<file path="src/rtl/controlador_puerta_pkg.sv">
// Shared elevator definitions: door state encodings and default travel/re-arm timings.
package controlador_puerta_pkg;

  typedef enum logic [2:0] {
    CERRADA  = 3'd0,
    ABRIENDO = 3'd1,
    ABIERTA  = 3'd2,
    REARME   = 3'd3,
    CERRANDO = 3'd4,
    RETENIDA = 3'd5
  } estado_t;

  localparam int TRAVEL_CYCLES_DEF  = 8;
  localparam int RESTART_CYCLES_DEF = 4;
  localparam int CNT_W              = 8;

endpackage

</file>
<file path="src/rtl/controlador_puerta_sync_flanco.sv">
// Two-flop synchronizer followed by a rising-edge detector for asynchronous level inputs.
module sync_flanco (
  input  logic clk,
  input  logic rst_n,
  input  logic din,
  output logic flanco
);

  // sr[1:0] is the synchronizer chain, sr[2] remembers the previous synchronized level
  logic [2:0] sr;

  always_ff @(posedge clk or negedge rst_n) begin
    if (!rst_n) sr <= '0;
    else        sr <= {sr[1:0], din};
  end

  assign flanco = sr[1] & ~sr[2];

endmodule

</file>
<file path="src/rtl/controlador_puerta.sv">
// Elevator door controller: open/close travel timing, inhibits, re-arm and timer handshake.
module controlador_puerta
  import controlador_puerta_pkg::*;
#(
  parameter int TRAVEL_CYCLES  = TRAVEL_CYCLES_DEF,
  parameter int RESTART_CYCLES = RESTART_CYCLES_DEF
) (
  input  logic       clk,
  input  logic       restart_n,
  input  logic       llegada_piso,
  input  logic       btn_abrir,
  input  logic       btn_cerrar,
  input  logic       peso_excesivo,
  input  logic       bloqueo_activado,
  input  logic       t_expired,
  output logic       start_timer,
  output logic       restart,
  output logic       motor_abrir,
  output logic       motor_cerrar,
  output logic       puerta_cerrada,
  output logic [2:0] estado
);

  localparam logic [CNT_W-1:0] TRAVEL_LD  = CNT_W'(TRAVEL_CYCLES - 1);
  localparam logic [CNT_W-1:0] RESTART_LD = CNT_W'(RESTART_CYCLES - 1);

  estado_t          state, nxt;
  logic [CNT_W-1:0] cnt, cnt_nxt;
  logic             armado;
  logic             exp_evt;
  logic             inhibido;

  sync_flanco u_sync_exp (
    .clk    (clk),
    .rst_n  (restart_n),
    .din    (t_expired),
    .flanco (exp_evt)
  );

  assign inhibido = peso_excesivo | bloqueo_activado;

  // armado holds the FSM still for the first edge after reset release
  always_comb begin
    nxt     = state;
    cnt_nxt = cnt;
    if (armado) begin
      case (state)
        CERRADA:
          if (llegada_piso || btn_abrir) begin
            nxt     = ABRIENDO;
            cnt_nxt = TRAVEL_LD;
          end
        ABRIENDO:
          if (cnt == '0) nxt = ABIERTA;
          else           cnt_nxt = cnt - 1'b1;
        ABIERTA:
          if (inhibido) nxt = RETENIDA;
          else if (btn_abrir) begin
            nxt     = REARME;
            cnt_nxt = RESTART_LD;
          end else if (btn_cerrar || exp_evt) begin
            nxt     = CERRANDO;
            cnt_nxt = TRAVEL_LD;
          end
        REARME:
          if (inhibido)        nxt = RETENIDA;
          else if (cnt == '0)  nxt = ABIERTA;
          else                 cnt_nxt = cnt - 1'b1;
        RETENIDA:
          if (!inhibido) begin
            nxt     = REARME;
            cnt_nxt = RESTART_LD;
          end
        CERRANDO:
          if (inhibido || btn_abrir) begin
            nxt     = ABRIENDO;
            cnt_nxt = TRAVEL_LD;
          end else if (cnt == '0) nxt = CERRADA;
          else                    cnt_nxt = cnt - 1'b1;
        default: begin
          nxt     = CERRADA;
          cnt_nxt = '0;
        end
      endcase
    end
  end

  // Outputs are decoded from the next state so they line up with estado
  always_ff @(posedge clk or negedge restart_n) begin
    if (!restart_n) begin
      state          <= CERRADA;
      cnt            <= '0;
      armado         <= 1'b0;
      start_timer    <= 1'b0;
      restart        <= 1'b1;
      motor_abrir    <= 1'b0;
      motor_cerrar   <= 1'b0;
      puerta_cerrada <= 1'b1;
    end else begin
      state          <= nxt;
      cnt            <= cnt_nxt;
      armado         <= 1'b1;
      start_timer    <= (nxt == ABIERTA);
      restart        <= (nxt != ABIERTA);
      motor_abrir    <= (nxt == ABRIENDO);
      motor_cerrar   <= (nxt == CERRANDO);
      puerta_cerrada <= (nxt == CERRADA);
    end
  end

  assign estado = state;

endmodule

</file>
<file path="config.mk">
export PLATFORM = asap7
export DESIGN_NAME = controlador_puerta
export DESIGN_NICKNAME = d
export VERILOG_FILES = /design/src/rtl/controlador_puerta_pkg.sv /design/src/rtl/controlador_puerta_sync_flanco.sv /design/src/rtl/controlador_puerta.sv
export SDC_FILE = /design/constraint.sdc
export NUM_CORES = 1
export LEC_CHECK = 0
export BUFFER_PORTS_ARGS = -buffer_cell BUFx3_ASAP7_75t_R
export CAP_MARGIN = 20
export CORE_ASPECT_RATIO = 0.75
export CORE_MARGIN = 1
export CORE_UTILIZATION = 40
export CORNER = BC
export CTS_CLUSTER_DIAMETER = 30
export CTS_CLUSTER_SIZE = 10
export DETAILED_ROUTE_END_ITERATION = 7
export MAX_ROUTING_LAYER = M5
export SETUP_SLACK_MARGIN = 5.0
export SLEW_MARGIN = 20
export SYNTH_ARGS = -nofsm -noshare
export SYNTH_HDL_FRONTEND = slang
export SYNTH_SLANG_ARGS = --single-unit
</file>
<file path="constraint.sdc">
# times in ps, capacitances in fF
create_clock -name clk -period 226 [get_ports clk]
set_input_delay 22.6 -clock clk [delete_from_list [all_inputs] [get_ports clk]]
set_output_delay 22.6 -clock clk [all_outputs]
set_load 3 [all_outputs]
</file>
**Yosys cells after proc, flatten, opt, wreduce, memory -nomap -nowiden**

Cells that the tools add are included.

- Bits in registers: 20
- Input bits: 8
- Output and inout bits: 8
- Word-level logic and storage cells: 54

- Add/subtract/negate cells: 1
- Eq/ne operators: 14
- Multiplexer cells: 20
- Bitwise operators: 3
- Reduce and logical (&&, ||, !) cells: 7

Operator list:

| kind | count |
|---|---|
| $mux W8 | 8 |
| $pmux W8 S6 | 1 |
| $mux W3 | 10 |
| $pmux W3 S6 | 1 |
| $eq A3 B2 Y1 const B | 3 |
| $eq A3 B3 Y1 const B | 3 |
| $logic_not A8 Y1 | 1 |
| $ne A2 B2 Y1 const B | 4 |
| $sub A8 B1 Y8 const B | 1 |
| $eq A3 B1 Y1 const B | 2 |
| $logic_not A3 Y1 | 2 |
| $reduce_and A6 Y1 | 1 |
| $logic_or A1 B1 Y1 | 3 |
| $ne A3 B2 Y1 const B | 1 |
| $ne A3 B3 Y1 const B | 1 |
| $and A1 B1 Y1 | 1 |
| $not A1 Y1 | 1 |
| $or A1 B1 Y1 | 1 |

**Logic depth before layout (Yosys ltp)**

- Word-level depth: 9
- Gate-level depth with buffers: 9
- Mapped depth without buffers: 7

**Modules after synthesis**

A second synthesis with hierarchy kept.

- Cell total of the unflattened synthesis: 124
- Area, all modules: 17.802 um^2

Modules (own cells, without submodules):

| module | instances | cells each | area an instance (um^2) | sequential area each (um^2) |
|---|---|---|---|---|
| controlador_puerta | 1 | 117 | 16.344 | 6.444 |
| sync_flanco | 1 | 7 | 1.458 | 1.137 |

**Least setup slack after synthesis**

Ideal clock, no wire load.

- Kind: reg2reg
- From: reg cnt[0]
- To: reg start_timer
- Library setup time: 14.9 ps
- Arrival time: 200.5 ps
- Data required time: 211.1 ps
- Setup slack: 10.6 ps
- Stages on the path, launching flop included: 8
- Buffers on the path: 0
- Period minus slack after synthesis: 215.4 ps
- Cell sequence: DFFASRHQNx1 > AND4x2 > AND5x2 > AND4x2 > NOR2x1 > AO22x2 > INVx2 > AND3x1

- Cells in the longest elaborated chain, start to end: 6
- Elaborated cells between the ends (all ways): 8
- Classes of those cells: eq/ne: 1; mux: 6; reduce/logical: 1

Ends and longest elaborated chain:

| what | RTL line | RTL |
|---|---|---|
| from (decl) | controlador_puerta.sv:28 | `logic [CNT_W-1:0] cnt, cnt_nxt;` |
| from (signal assigned) | controlador_puerta.sv:101 | `cnt <= cnt_nxt;` |
| $logic_not A8 Y1 * | controlador_puerta.sv:54, controlador_puerta.sv:67, controlador_puerta.sv:78 |  |
| $mux W3, on equally long branches | controlador_puerta.sv:78, controlador_puerta.sv:54, controlador_puerta.sv:67 |  |
| $mux W3, on equally long branches | controlador_puerta.sv:75, controlador_puerta.sv:66 |  |
| $pmux W3 S6 * | controlador_puerta.sv:47 | `case (state)` |
| $mux W3 * | controlador_puerta.sv:46 | `if (armado) begin` |
| named net nxt[1] | controlador_puerta.sv:27 | `estado_t state, nxt;` |
| $eq A3 B2 Y1 * | controlador_puerta.sv:103 | `start_timer <= (nxt == ABIERTA);` |
| to (signal assigned) | controlador_puerta.sv:103 |  |
| to (decl) | controlador_puerta.sv:16 | `output logic start_timer,` |

Mark *: on every way through the listed nets, which the timed path passes. The rest lies on a longest branch.
A chain may end at the register's enable or synchronous reset.

**Worst setup path in the final report**

- From: reg cnt[3]
- To: reg motor_cerrar

- Cells in the longest elaborated chain, start to end: 6
- Elaborated cells between the ends (all ways): 8
- Classes of those cells: eq/ne: 1; mux: 6; reduce/logical: 1

Ends and longest elaborated chain:

| what | RTL line | RTL |
|---|---|---|
| $logic_not A8 Y1 * | controlador_puerta.sv:54, controlador_puerta.sv:67, controlador_puerta.sv:78 |  |
| $mux W3, on equally long branches | controlador_puerta.sv:78, controlador_puerta.sv:54, controlador_puerta.sv:67 |  |
| $mux W3, on equally long branches | controlador_puerta.sv:75, controlador_puerta.sv:66 |  |
| $pmux W3 S6 * | controlador_puerta.sv:47 |  |
| $mux W3 * | controlador_puerta.sv:46 |  |
| $eq A3 B3 Y1 * | controlador_puerta.sv:106 | `motor_cerrar <= (nxt == CERRANDO);` |
| to (signal assigned) | controlador_puerta.sv:106 |  |
| to (decl) | controlador_puerta.sv:19 | `output logic motor_cerrar,` |

Every way passes the cells marked *; elsewhere a longest branch is shown, timed or not.

==> results.md <==
* Setup Crit Path Kind: flip-flop to flip-flop
* Psw at 0.293 mW
* Tmin final at 216 ps
* DRC Markers at 0
* R2r setup slk at between 10 and 15 ps
* Comb pwr share at 59.7%
* Vias per cell at 5.75
* CP Max Fanout at 4
* DIE AREA at approximately 72 um^2
* Slew at the pin closest to its max-slew limit at 58.4 ps
* Hold Path Stages at 3
* Core region area at 39.9 um^2
* Setup total negative slack at 0 ps
* Netlist cell types at 31
* Sequential power share at around 31%
* Vias after detailed routing at 1,219
* Starting Density at 41.8%
* Syn Area/Cell at 0.138 um^2
* Commonest non-fill, non-tap cell in the layout: BUFx3
* Row cnt at 20
* Gp weighted congestion at 0.572
* Drt pass-1 iters at 3
* FILL cells at between 200 and 250
* Critical-path cell list: AND4x2 -> AND5x2 -> NOR2x1 -> OR5x1 -> NAND2x2 -> AND3x1
* Critical Path Start Type: flip-flop
* Placed cells at 199
* WP data arrival at around 240 ps
* Gate Count Post-Synth at 121
* Final #Nets at 181
* Most frequent cells in the layout: 24 x BUFx3, 21 x TIEHIx1, 20 x DFFASRHQNx1
* Worst Skew at 3.30 ps
* Port bufs at 15
* Worst stage delay on the critical path at 51 ps
* CP max stage cell: DFFASRHQNx1
* Root Buffer: BUFx2
* Int Pwr at approximately 0.4 mW
* DRT antenna net count at 0
* N_diodes at 0
* Setup-failing EPs final at 0
* FF-to-FF path depth at 6
* Fin crit share at 95.5%
* GR Overflow Total at 0
* Fraction of registers with async set/reset at 100%
* Primary FF master, synth: DFFASRHQNx1
* Dominant cell type by area after synthesis: DFFASRHQNx1
* WL M2 at 134 um
* R2R Path Start: cnt[3]
* Net Sw Frac at 42.4%
* Area of the multi-input gates at 7.81 um^2
* WL M4 at 29 um
* Critical path endpoint category: flip-flop
* Max-Slew Margin vs Limit at 81.7%
* CTS sink cnt at 20
* Max Cap Viol at 0
* Routed Wire Length at 316 um
* Synth Cell Area at 16.7 um^2
* Resize count post-CTS at 0
* Worst-Skew Late Latency at 36 ps
* Sequential-to-total area share from yosys stat at between 40% and 50%
* Fmax at 4630 MHz
* Number of H-tree levels at 1
* Hold Crit Start: t_expired
* Reg2reg end: motor_cerrar
* Top cell type's share of synthesized area at 45.4%
* #FFs+latches synth at 20
* CTS Buffer Depth at 2
* Area contributors post-synth: DFFASRHQNx1 45%, AO21x1 6.8%, INVx1 4.5%
* Final Hold Viols at 0
* First-pass GRT wire length at 526 um
* Worst EP required at 249 ps
* Synth warn at 1
* M3 wire len at between 100 and 150 um
* Routed wire per std cell at 1.49 um
* Total CTS buffers at 3
* Storage cell area at between 7 and 8 um^2
* CTS tree: built
* Hpwl dp at 240 um
* First DRT Iteration DRCs at 4
* P per Cell Area at 32,400 nW/um^2
* RSZ-0062 raised after global routing: false
* Die Y at between 7 and 8 um
* Vias in the first global route at 1,177
* Final max-slew violation count at 0
* Clock network fraction of total power at 9.6%
* Total GRT Usage at 7.61%
* Layout cell share with drive strength beyond 1 at between 30% and 40%
* Clock transition at path regs at about 28 ps
* Syn-to-layout area delta at 27.7%
* WHS Endpoint: u_sync_exp.sr[0]
* Largest net degree at the start of global routing at 19
* Static leakage at 10.5 nW
* DIE WIDTH at roughly 9.5 um
* IO Pins at 16
* Worst hold path type: input port to flip-flop
* VDD IR max at 5.86 mV
* Final Instance Count excl. Fillers at approximately 210
* Status: completed
==> power by group through the flow <==
| stage | Sequential, mW | Clock [mW] | Combinational (mW) |
|---|---|---|---|
| 6_report | 0.212 | 0.0666 | 0.413 |
| 5_1_grt | 0.215 | 0.0726 | 0.431 |
| 4_1_cts | 0.212 | 0.0690 | 0.403 |
| 3_5_place_dp | 0.216 | 0 | 0.399 |
| 3_3_place_gp | 0.215 | 0 | 0.399 |
| 2_1_floorplan | 0.213 | 0 | 0.323 |
==> sequential cells by signal (all words and copies together) (netlist names) <==
signal	count
u_sync_exp.sr	3
start_timer	1
restart	1
puerta_cerrada	1
cnt	8
motor_cerrar	1
motor_abrir	1
estado	3
armado	1
==> synthesized netlist by cell type (4+ instances only) <==
library cell / number
AND2x2: 4
AOI21x1: 4
NAND2x1: 7
DFFASRHQNx1: 20
AO21x1: 13
AND3x1: 8
OR2x2: 4
OA21x2: 7
NOR2x1: 5
INVx1: 17
==> cell type report <==
type / instances / share of cell area [%]
Inverter: 21 / 4.72
Sequential cell: 20 / 35.6
Clock inverter: 1 / 0.342
Tie cell: 21 / 4.31
Timing Repair Buffer: 30 / 11.9
Multi-Input combinational cell: 76 / 36.7
Tap cell: 40 / 5.47
Clock buffer: 3 / 1.03
==> per-layer routing <==
metal	global-route usage, %	part of all wire (%)
M2	13.6	42
M3	10.9	45
M4	2.48	9.2
M5	1.68	2.8
M6	-	0
M7	-	0
==> stage by stage <==
step / area (um^2) / utilization (%) / total power, mW / setup WS [ps] / hold WS, ps
after global routing: 21.3 / 53.4 / 0.718 / 6.02 / 3.67
after CTS: 21.1 / 52.7 / 0.684 / 7.31 / 4.78
final: 21.3 / 53.4 / 0.691 / 10.2 / 5.40
after detailed placement: 20.3 / 50.9 / 0.615 / 11.9 / 23.0
after floorplan: 17.6 / - / 0.536 / 10.6 / -3.19
after global placement: 20.3 / 50.9 / 0.614 / 13.2 / 22.9
==> worst max-delay path: cells and delay by family (launching register included) <==
| kind | cells | cell delay (ps) |
|---|---|---|
| flops | 1 | 51 |
| simple gates | 6 | 150 |
==> cells by family (layout without fill, tap and decap cells) <==
| family | count (synthesis) | after routing | synth area share (%) |
|---|---|---|---|
| flops | 20 | 20 | 45.4 |
| buf+inv | 24 | 55 | 7.51 |
| compound gates | 32 | 32 | 19.8 |
| simple gates | 43 | 43 | 26.0 |
| xor+xnor | 1 | 1 | 0.961 |
| other cells | 1 | 21 | 0.262 |
==> worst max-delay path by stage <==
stage	start	endpoint	slack, ps
after floorplan	cnt[0]	start_timer	11
after global placement	estado[1]	motor_cerrar	13
after detailed placement	cnt[2]	motor_cerrar	12
after CTS	cnt[3]	motor_cerrar	7
after global routing	estado[1]	motor_cerrar	6
final	cnt[3]	motor_cerrar	10
==> what timing repair did <==
item	CTS	global route
hold buffers	6	0
setup buffers	0	3
hold endpoints to repair	21	0
endpoints found under the setup margin	0	4
No activity file was read; power rests on OpenSTA's default activity.
